File: src/rtl/i2c_ifm_scheduler.sv
// Walks the kernel window over one ifmap tile and hands each window to img2col; start-to-issue >= 2 cycles, done-to-next-issue >= 2 cycles.
// Holds in ISSUE while img2col is busy or the matrix buffer is full; optional stall_cnt output under `define I2C_SCHED_STALL_CNT_EN.
module i2c_ifm_scheduler #(
    parameter int ADDR_WID = 10,
    parameter int CNT_WID  = 12
) (
    input  logic                clock,
    input  logic                rst,
    input  logic                sched_start,
    input  logic                sched_abort,
    input  logic [2:0]          ksize,
    input  logic [1:0]          stride,
    input  logic [5:0]          tile_length,
    input  logic [5:0]          tile_height,
    input  logic                mat_buf_free,
    input  logic                i2c_ready,
    input  logic                i2c_done,
    output logic                i2c_ifm_start,
    output logic [ADDR_WID-1:0] base_addr,
    output logic                addr_valid,
    output logic [CNT_WID-1:0]  win_cnt,
    output logic                sched_busy,
    output logic                sched_done,
`ifdef I2C_SCHED_STALL_CNT_EN
    output logic [15:0]         stall_cnt,
`endif
    output logic                cfg_err
);

    typedef enum logic [2:0] {IDLE, CHECK, ISSUE, WAIT, ADVANCE, DONE} state_t;

    localparam int AREA_LIM = 1 << ADDR_WID;

    state_t      state;
    logic [2:0]  ksize_q;
    logic [1:0]  stride_q;
    logic [5:0]  len_q;
    logic [5:0]  hgt_q;
    logic [5:0]  x;
    logic [5:0]  y;
    logic        abort_seen;

    logic [11:0] area;
    logic [11:0] addr_full;
    logic [7:0]  x_next_end;
    logic [7:0]  y_next_end;
    logic        ksize_ok;
    logic        cfg_bad;
    logic        issue_ok;
    logic        abort_req;

    assign area       = {6'd0, len_q} * {6'd0, hgt_q};
    assign addr_full  = {6'd0, y} * {6'd0, len_q} + {6'd0, x};
    // 8-bit sums so the far edge of the next window never wraps
    assign x_next_end = {2'd0, x} + {6'd0, stride_q} + {5'd0, ksize_q};
    assign y_next_end = {2'd0, y} + {6'd0, stride_q} + {5'd0, ksize_q};
    assign ksize_ok   = (ksize_q == 3'd1) || (ksize_q == 3'd3) || (ksize_q == 3'd5);
    assign cfg_bad    = !ksize_ok || (stride_q == 2'd0)
                      || ({3'd0, ksize_q} > len_q) || ({3'd0, ksize_q} > hgt_q)
                      || (int'({20'd0, area}) > AREA_LIM);
    assign issue_ok   = i2c_ready && mat_buf_free && !i2c_done;
    assign abort_req  = sched_abort || abort_seen;
    assign sched_busy = (state != IDLE);

    always_ff @(posedge clock) begin
        if (rst) begin
            state         <= IDLE;
            ksize_q       <= '0;
            stride_q      <= '0;
            len_q         <= '0;
            hgt_q         <= '0;
            x             <= '0;
            y             <= '0;
            abort_seen    <= 1'b0;
            i2c_ifm_start <= 1'b0;
            base_addr     <= '0;
            addr_valid    <= 1'b0;
            win_cnt       <= '0;
            sched_done    <= 1'b0;
            cfg_err       <= 1'b0;
`ifdef I2C_SCHED_STALL_CNT_EN
            stall_cnt     <= '0;
`endif
        end else begin
            i2c_ifm_start <= 1'b0;
            sched_done    <= 1'b0;
            if (state != IDLE && sched_abort)
                abort_seen <= 1'b1;

            case (state)
                IDLE: begin
                    if (sched_start) begin
                        ksize_q    <= ksize;
                        stride_q   <= stride;
                        len_q      <= tile_length;
                        hgt_q      <= tile_height;
                        win_cnt    <= '0;
                        cfg_err    <= 1'b0;
                        abort_seen <= 1'b0;
`ifdef I2C_SCHED_STALL_CNT_EN
                        stall_cnt  <= '0;
`endif
                        state      <= CHECK;
                    end
                end
                CHECK: begin
                    if (cfg_bad) begin
                        cfg_err <= 1'b1;
                        state   <= DONE;
                    end else begin
                        x     <= '0;
                        y     <= '0;
                        state <= ISSUE;
                    end
                end
                ISSUE: begin
`ifdef I2C_SCHED_STALL_CNT_EN
                    if (i2c_ready && !mat_buf_free && stall_cnt != '1)
                        stall_cnt <= stall_cnt + 16'd1;
`endif
                    if (abort_req) begin
                        state <= DONE;
                    end else if (issue_ok) begin
                        base_addr     <= ADDR_WID'(addr_full);
                        i2c_ifm_start <= 1'b1;
                        addr_valid    <= 1'b1;
                        state         <= WAIT;
                    end
                end
                WAIT: begin
                    if (i2c_done) begin
                        if (win_cnt != '1)
                            win_cnt <= win_cnt + 1'b1;
                        addr_valid <= 1'b0;
                        state      <= abort_req ? DONE : ADVANCE;
                    end
                end
                ADVANCE: begin
                    if (x_next_end <= {2'd0, len_q}) begin
                        x     <= x + {4'd0, stride_q};
                        state <= ISSUE;
                    end else if (y_next_end <= {2'd0, hgt_q}) begin
                        x     <= '0;
                        y     <= y + {4'd0, stride_q};
                        state <= ISSUE;
                    end else begin
                        state <= DONE;
                    end
                end
                DONE: begin
                    sched_done <= 1'b1;
                    state      <= IDLE;
                end
                default: state <= IDLE;
            endcase
        end
    end

endmodule
File: config.mk
export PLATFORM = asap7
export DESIGN_NAME = i2c_ifm_scheduler
export DESIGN_NICKNAME = d
export VERILOG_FILES = /design/src/rtl/i2c_ifm_scheduler.sv
export SDC_FILE = /design/constraint.sdc
export NUM_CORES = 1
export LEC_CHECK = 0
export ABC_AREA = 1
export BUFFER_PORTS_ARGS = -buffer_cell BUFx2_ASAP7_75t_R
export CORE_ASPECT_RATIO = 1.1
export CORE_MARGIN = 1.5
export CORE_UTILIZATION = 63
export CORNER = BC
export DETAILED_ROUTE_END_ITERATION = 16
export MAX_ROUTING_LAYER = M5
export PLACE_DENSITY = 0.85
export SYNTH_ARGS = -nofsm -noshare
export SYNTH_HDL_FRONTEND = slang
export SYNTH_SLANG_ARGS = --single-unit
File: constraint.sdc
# times in ps, capacitances in fF
create_clock -name clock -period 700 [get_ports clock]
set_input_delay 210 -clock clock [delete_from_list [all_inputs] [get_ports clock]]
set_output_delay 210 -clock clock [all_outputs]
set_load 1 [all_outputs]
### After elaboration in Yosys (flattened, before gate mapping)

Index checks and enable logic that the tools add are counted.

* word-level logic and storage cells: 111
* latch bits: 0
* memory bits (read-only): 0
* bits in registers: 59
* memories kept: 0
* output and inout port bits: 27
* input port bits: 24
* bits in writable memories: 0

* $add $sub $neg: 8
* multipliers: 2
* div/mod/pow operators: 0
* reduce and logical (&&, ||, !) cells: 28
* muxes and demuxes: 32
* equality and inequality tests: 20
* bitwise operators: 2
* shift operators: 0
* order comparisons: 5

Operators with widths (count)
* $mux 12: 3
* $mux 6: 5
* $pmux 12 s2: 1
* $pmux 6 s2: 2
* $mux 3: 7
* $ne 2x2->1 const B: 9
* $add 7x3->8: 2
* $le 8x6->1: 2
* $pmux 3 s5: 1
* $add 6x2->7: 2
* $add 12x1->12 const B: 1
* $add 6x2->6: 2
* $gt 12x11->1 const B: 1
* $gt 3x6->1: 2
* $mul 6x6->12: 1
* $ne 12x12->1 const B: 1
* $reduce_and 3->1: 4
* $reduce_and 4->1: 3
* $mux 1: 11
* $add 10x6->10: 1
* $mul 6x6->10: 1
* $eq 3x2->1 const B: 3
* $eq 3x3->1 const B: 3
* $reduce_bool 2->1: 4
* other kinds (12): 25

### Longest topological paths before layout

Gate-level depths: netlist of run 1.

* depth in word-level cells: 10
* mapped depth: 22
* gate-level depth less buffers: 20

### Worst setup path after synthesis of run 1

OpenSTA, ideal clock, no wires.

* path kind: register -> register
* start point: register len_q[1]
* end point: register base_addr[9]
* cell stages (with the launch flop): 21
* arrival time: 471.1 ps
* clock period less this slack: 486.2 ps
* path slack: 213.8 ps
* required time: 685.0 ps
* path buffers: 2
* library setup time: 15.0 ps
* path through: DFFHQNx1 -> BUFx2 -> BUFx2 -> NOR2x1 -> XOR2x2 -> XOR2x2 -> XOR2x2 -> XOR2x2 -> FAx1 -> FAx1 -> FAx1 -> INVx1 -> FAx1 -> FAx1 -> INVx1 -> FAx1 -> INVx1 -> FAx1 -> XOR2x2 -> XOR2x2 -> OA21x2

* longest elaborated chain between the ends: 2

Ends and longest elaborated chain
* start, declared: RTL line 37 `logic [5:0] len_q;`
* start signal, assigned: RTL line 95 `len_q <= tile_length;`
* $mul 6x6->10: RTL line 53 `assign addr_full = {6'd0, y} * {6'd0, len_q} + {6'd0, x};`
* $add 10x6->10: RTL line 53
* end signal, assigned: RTL line 124 `base_addr <= ADDR_WID'(addr_full);`
* end, declared: RTL line 19 `output logic [ADDR_WID-1:0] base_addr,`

Every way passes these cells.
A chain may end at the register's enable or synchronous reset.

### Final worst setup path of run 1

Same ends and word-level chain as after synthesis.

==> flow_metrics.tcl, run 1 <==
set metrics [dict create \
    slew-limit-headroom 0.371 \
    cts_setup_buffers 0 \
    yosysMostFrequentCell "INVx1" \
    clockBufferDepth 2 \
    m3_length_um 894 \
    drv_cap 0 \
    initial_utilization 0.650 \
    path_max_fanout 16 \
    grt_max_degree 33 \
    yosysTopAreaCell "DFFHQNx1" \
    clk_pin_slew_worst_paths_ps 16 \
    hp-start "base_addr[8]" \
    area.growth.synth_to_final_pct 5.74 \
    crit_slowest_cell "DFFHQNx1" \
    gr-usage-all-layers 0.118 \
    totalPowerFinal_uw 797 \
    status "complete, no violations" \
    grt_pass1_wl_mm 2.70 \
    synth-main-ff-cell "DFFHQNx1" \
    fin_area_um2 94.7 \
    num_antenna_cells 0 \
    synthTopCellsByCount "INVx1, NOR2x1, NAND2x1, DFFHQNx1, XOR2x2" \
    drive_gt1_frac 0.296 \
    cts_tree "done" \
    die_area_um2 223 \
    worstSkewPairLatency_ps 46 \
    worstPathRequired_ps 739 \
    crit_path_cell_trace "NOR2x1 > XOR2x2 > XOR2x2 > XOR2x2 > XOR2x2 > FAx1 > FAx1 > FAx1 > INVx1 > FAx1 > FAx1 > INVx1 > FAx1 > INVx1 > FAx1 > XOR2x2 > XOR2x2 > OA21x2" \
    ys_seq_area_frac 0.192 \
    core_um2 138 \
    fmax_mhz 1970 \
    critPathMostFrequentCell "FAx1" \
    drt-m2-wl_um 542 \
    ys_async_sr_fraction 0 \
    drv_slew 0 \
    dp_hpwl_mm 1.33 \
    fin_crit_sh 0.724 \
    first_iter_violations 110 \
    crit_buf_inv 3 \
    post-route-util 0.688 \
    end_kind "flip-flop" \
    fp.dieH_um 15.5 \
    post-route-min-period_ps 507 \
    drt-pass1-iter-count 3 \
    synth_cell_types 42 \
    vias 6018 \
    slowest_delay_ps 88 \
    ir_worst_vdd_uv 2690 \
    io_pins 51 \
    rows 45 \
    wl_m4_um 119 \
    drc 0 \
    ys_ff_latch 59 \
    maxUsedRoutingLayer "M5" \
    post_cts_resized 0 \
    numCtsBuffers 9 \
    setup-tns-final_ps 0 \
    hold_violations 0 \
    hold_buffers 0 \
    wl_per_cell_um 1.80 \
    place_area_um2 92.6 \
    worst_clock_skew_ps 2.56 \
    synth.area.top_cells "DFFHQNx1, FAx1, NOR2x1, XOR2x2, NAND2x1" \
    port_buffers 50 \
    setup_slack_ps 193 \
    grt-ovfl-total 0 \
    syn_area_um2 89.6 \
    gp_congestion 0.609 \
    crit_family "adder cells" \
    cp.arrival_ps 546 \
    powerDensity_nw_per_um2 8410 \
    yosysTopAreaCellShare 0.192 \
    dp_worst_setup_slack_ps 188 \
    die_x_um 14.4 \
    routed_wl_mm 1.60 \
    cellLeakagePower_nw 62.2 \
    critPathKind "reg -> reg" \
    min_path_type "reg -> reg" \
    setup_viol 0 \
    vias_per_cell 6.79 \
    grt_pass1_vias 5919 \
    startpoint "len_q[1]" \
    fillers 676 \
    dpl.cell_count 871 \
    syn_inst 771 \
    syn_nets 841 \
    worstMarginPinSlew_ps 201 \
    syn_area_per_cell_um2 0.116 \
    rsz0062_at_grt "no" \
    h-tree-depth 3 \
    ys_warn_count 1 \
    antenna_left 0 \
    start_kind "flip-flop" \
    whs_ps 36.5 \
    cts.sinks 59 \
    nNetsFinal 862 \
    fin_cells 886 \
    cts-root-buf "BUFx4" \
    reg2reg_from "len_q[1]" \
]
[layout by cell type, fill, tap and decap left out, types with 2 or more instances in the layout]
cell | netlist | final
NOR2x2 | 12 | 12
AND3x1 | 27 | 27
OA211x2 | 6 | 6
INVx2 | 3 | 3
NAND3x1 | 12 | 12
OAI21x1 | 28 | 28
AOI21x1 | 46 | 46
AOI211x1 | 3 | 3
OA21x2 | 41 | 41
BUFx2 | 33 | 50
BUFx4f | 1 | 2
NAND2x2 | 6 | 6
OR2x2 | 3 | 3
AO32x1 | 4 | 4
XOR2x2 | 47 | 47
DFFHQNx1 | 59 | 59
AND4x1 | 2 | 2
MAJx2 | 7 | 7
AND2x2 | 27 | 27
NOR2x1 | 97 | 97
OR4x1 | 3 | 3
FAx1 | 46 | 46
OA22x2 | 2 | 2
BUFx4 | 0 | 9
XNOR2x2 | 12 | 12
INVx1 | 132 | 132
AO22x1 | 2 | 2
BUFx12 | 0 | 2
NAND2x1 | 72 | 72
AO21x1 | 21 | 21
[cell type report]
type / count / area, um^2 / area share
Clock buffer: 14 / 2.06 / 0.0217
Clock inverter: 1 / 0.102 / 0.00108
Inverter: 137 / 6.17 / 0.0651
Multi-Input combinational cell: 535 / 62.9 / 0.664
Sequential cell: 59 / 17.2 / 0.182
Tap cell: 90 / 2.62 / 0.0277
Timing Repair Buffer: 50 / 3.65 / 0.0385
[registers in the layout, indices dropped and copies added (netlist names)]
register	cells
cfg_err	1
y	6
x	6
hgt_q	6
len_q	6
state	3
ksize_q	3
addr_valid	1
base_addr	10
sched_done	1
win_cnt	12
abort_seen	1
i2c_ifm_start	1
stride_q	2
[worst register-to-register path: cells and delay by family, from the launching register on]
kind / cells / stage delay, ps
flip-flops: 1 / 88
AND/OR/NAND/NOR: 1 / 23
adder cells (fa/ha/maj): 7 / 176
buffers and inverters: 3 / 38
AO/OA/AOI/OAI: 1 / 15
XOR/XNOR: 6 / 160
[kinds of logic after synthesis]
logic type | count (synthesis) | share of synthesized area
XOR/XNOR | 60 | 0.108
AND/OR/NAND/NOR | 266 | 0.286
buffers and inverters | 177 | 0.105
flip-flops | 59 | 0.192
AO/OA/AOI/OAI | 156 | 0.194
adder cells (fa/ha/maj) | 53 | 0.115
[layer usage]
layer  GRT usage  vias up
M5        0.0225        0
M6             -        0
M4        0.0207       46
M7             -        -
M2         0.185     3349
M1             -     2331
M3         0.206      292
[worst paths after layout]
kind	endpoint	slack, ps	cells past startpoint
max reg2reg	base_addr[9]	193	18
min reg2reg	base_addr[8]	36	1
max	base_addr[9]	193	18
min	base_addr[8]	36	1
[power by group]
part,internal (mW),switching (mW),total [mW],leakage (nW)
clock,0.0766,0.0507,0.127,1.85
sequential,0.171,0.0729,0.244,9.65
combinational,0.180,0.246,0.426,50.7
(Power assumes the default switching activity.)
==> run 2, diff against run 1 <==
- ABC_AREA: 1 -> 0
- CORE_UTILIZATION: 63 -> 62
- PLACE_DENSITY: 0.85 -> 0.84
- clock period: 700 -> 479 ps (I/O delays scaled with it)
==> run 2 against run 1 <==
  * The flow now finishes with violations (setup timing)
  * Die area fell by 2.9%
  * Synthesized cell count down 6.4%
  * Area after synthesis down 5.2%
  * Critical path depth is 2 higher
  * Combinational power rose by 60%
  * Global-route usage rose by 1.3 points
  * Flip-flop and latch count unchanged
  * Hold slack better by 8.2 ps
  * Register-to-register slack lost 200 ps
  * Setup slack got worse by 200 ps
  * Clock power up 55%
  * Critical path type unchanged
  * Largest cell class unchanged
  * Largest power group unchanged
==> flow_metrics.tcl, run 2 <==
set metrics [dict create \
    post-route-min-period_ps 487 \
    nNetsFinal 866 \
    ys_seq_area_frac 0.203 \
    num_antenna_cells 0 \
    syn_area_per_cell_um2 0.118 \
    area.growth.synth_to_final_pct 12.8 \
    drive_gt1_frac 0.401 \
    first_iter_violations 162 \
    place_area_um2 92.5 \
    ys_ff_latch 59 \
    cts-root-buf "BUFx4" \
    fin_cells 891 \
    initial_utilization 0.628 \
    synth.area.top_cells "DFFHQNx1, FAx1, NOR2x1, XNOR2x2, OA211x2" \
    worstMarginPinSlew_ps 141 \
    yosysTopAreaCellShare 0.203 \
    largest_registers "win_cnt x12, base_addr x10" \
    synthTopCellsByCount "INVx1, NOR2x1, DFFHQNx1, FAx1, BUFx2" \
    yosysTopAreaCell "DFFHQNx1" \
    ir_worst_vdd_uv 7000 \
    violations "setup timing" \
    cp.arrival_ps 526 \
    whs_ps 44.7 \
    top_register "win_cnt" \
    critPathKind "reg -> reg" \
    port_buffers 50 \
    dp_hpwl_mm 1.39 \
    synth-main-ff-cell "DFFHQNx1" \
    fin_crit_sh 1.02 \
    end_kind "flip-flop" \
    drc 0 \
    grt_pass1_vias 6182 \
    h-tree-depth 3 \
    vias 6437 \
    setup_slack_ps -8.11 \
    drv_cap 0 \
    wl_per_cell_um 1.97 \
    core_um2 135 \
    fmax_mhz 2050 \
    cts_tree "done" \
    clockBufferDepth 2 \
    largest_register_ff_count 12 \
    syn_inst 722 \
    drt-pass1-iter-count 4 \
    fp.dieH_um 15.3 \
    drv_slew 0 \
    crit_slowest_cell "DFFHQNx2" \
    gr-usage-all-layers 0.131 \
    worstPathRequired_ps 518 \
    path_max_fanout 4 \
    setup-tns-final_ps -8.11 \
    dpl.cell_count 866 \
    syn_nets 792 \
    routed_wl_mm 1.76 \
    setup_viol 1 \
    worst_clock_skew_ps 2.76 \
    start_kind "flip-flop" \
    slowest_delay_ps 49 \
    grt_max_degree 42 \
    ys_async_sr_fraction 0 \
    cellLeakagePower_nw 70.0 \
    final_cell_mix "INVx1, NOR2x1, DFFHQNx1, BUFx2, BUFx3" \
    slew-limit-headroom 0.558 \
    grt-ovfl-total 0 \
    die_x_um 14.2 \
    synth_cell_types 40 \
    numCtsBuffers 9 \
    die_area_um2 216 \
    final_common_cell "INVx1" \
    syn_area_um2 84.9 \
    critPathMostFrequentCell "FAx1" \
    rsz0062_at_grt "yes" \
    grt_pass1_wl_mm 2.84 \
    ys_warn_count 1 \
    gp_congestion 0.592 \
    min_path_type "reg -> reg" \
    hold_violations 0 \
    yosysMostFrequentCell "INVx1" \
    antenna_left 0 \
    crit_path_cell_trace "BUFx3 > NOR2x2 > FAx1 > BUFx3 > XOR2x2 > FAx1 > FAx1 > INVx1 > FAx1 > INVx1 > FAx1 > FAx1 > INVx1 > FAx1 > INVx1 > FAx1 > XNOR2x2 > XNOR2x2 > XNOR2x2 > OA21x2" \
    cts.sinks 59 \
    totalPowerFinal_mw 1.17 \
    clk_pin_slew_worst_paths_ps 16 \
    io_pins 51 \
    powerDensity_nw_per_um2 12300 \
    fin_area_um2 95.8 \
    worstSkewPairLatency_ps 46 \
    vias_per_cell 7.22 \
    status "finished, violations left" \
    rows 45 \
]
run 2: final cells by class:
type	count	area [um^2]
fill	638	39.4
tap	90	2.62
inverter	101	4.42
multi-input combinational	517	60.0
timing repair buffer	108	9.16
clock inverter	1	0.0729
sequential	59	17.3
clock buffer	15	2.25
run 2: cells by family (layout without fill, tap and decap cells):
group / Yosys count / in the layout / synth area share
AND/OR/NAND/NOR: 260 / 260 / 0.275
AO/OA/AOI/OAI: 149 / 149 / 0.207
buffers and inverters: 146 / 225 / 0.0924
adder cells (fa/ha/maj): 59 / 59 / 0.131
flip-flops: 59 / 59 / 0.203
XOR/XNOR: 49 / 49 / 0.0925
run 2: final timing paths:
kind,from,to,slack (ps),cells after the start
setup / recovery,len_q[1],base_addr[9],-8,20
hold / removal,win_cnt[11],win_cnt[11],45,1
setup reg to reg,len_q[1],base_addr[9],-8,20
hold reg to reg,win_cnt[11],win_cnt[11],45,1
run 2: metal layers:
| layer | global-route usage | wire [um] | up-vias |
|---|---|---|---|
| M1 | - | - | 2439 |
| M2 | 0.215 | 588 | 3532 |
| M3 | 0.227 | 965 | 417 |
| M4 | 0.0149 | 155 | 49 |
| M5 | 0.0250 | 45 | 0 |
| M6 | - | 0 | 0 |
| M7 | - | 0 | - |
run 2: timing repair:
item / CTS / global route
gates resized for setup: 4 / 2
setup endpoints to repair: 1 / 8
setup buffers: 5 / 4
pin swaps: 6 / 9
hold buffers: 0 / 0
endpoints found under the hold margin: 0 / 0
run 2: power breakdown:
group	leakage (nW)	internal, mW	total, mW	switching (mW)
Clock	2.01	0.123	0.197	0.0736
Sequential	9.84	0.242	0.295	0.0527
Combinational	58.1	0.328	0.682	0.354
run 2: per-stage QoR:
stage,utilization,setup WS (ps)
final,0.709,-8.11
after global routing,0.709,-24.4
after CTS,0.705,0.270
after detailed placement,0.684,-26.4
after global placement,0.684,-10.6
after floorplan,-,-23.9
run 2: critical path: cells and delay by family (launching register included):
kind	cells	cell delay, ps
adders and majority gates	8	216
xor gates and xnor gates	4	97
buffers and inverters	6	93
DFF	1	49
AOI/OAI and AO/OA	1	14
and+or+nand+nor	1	8
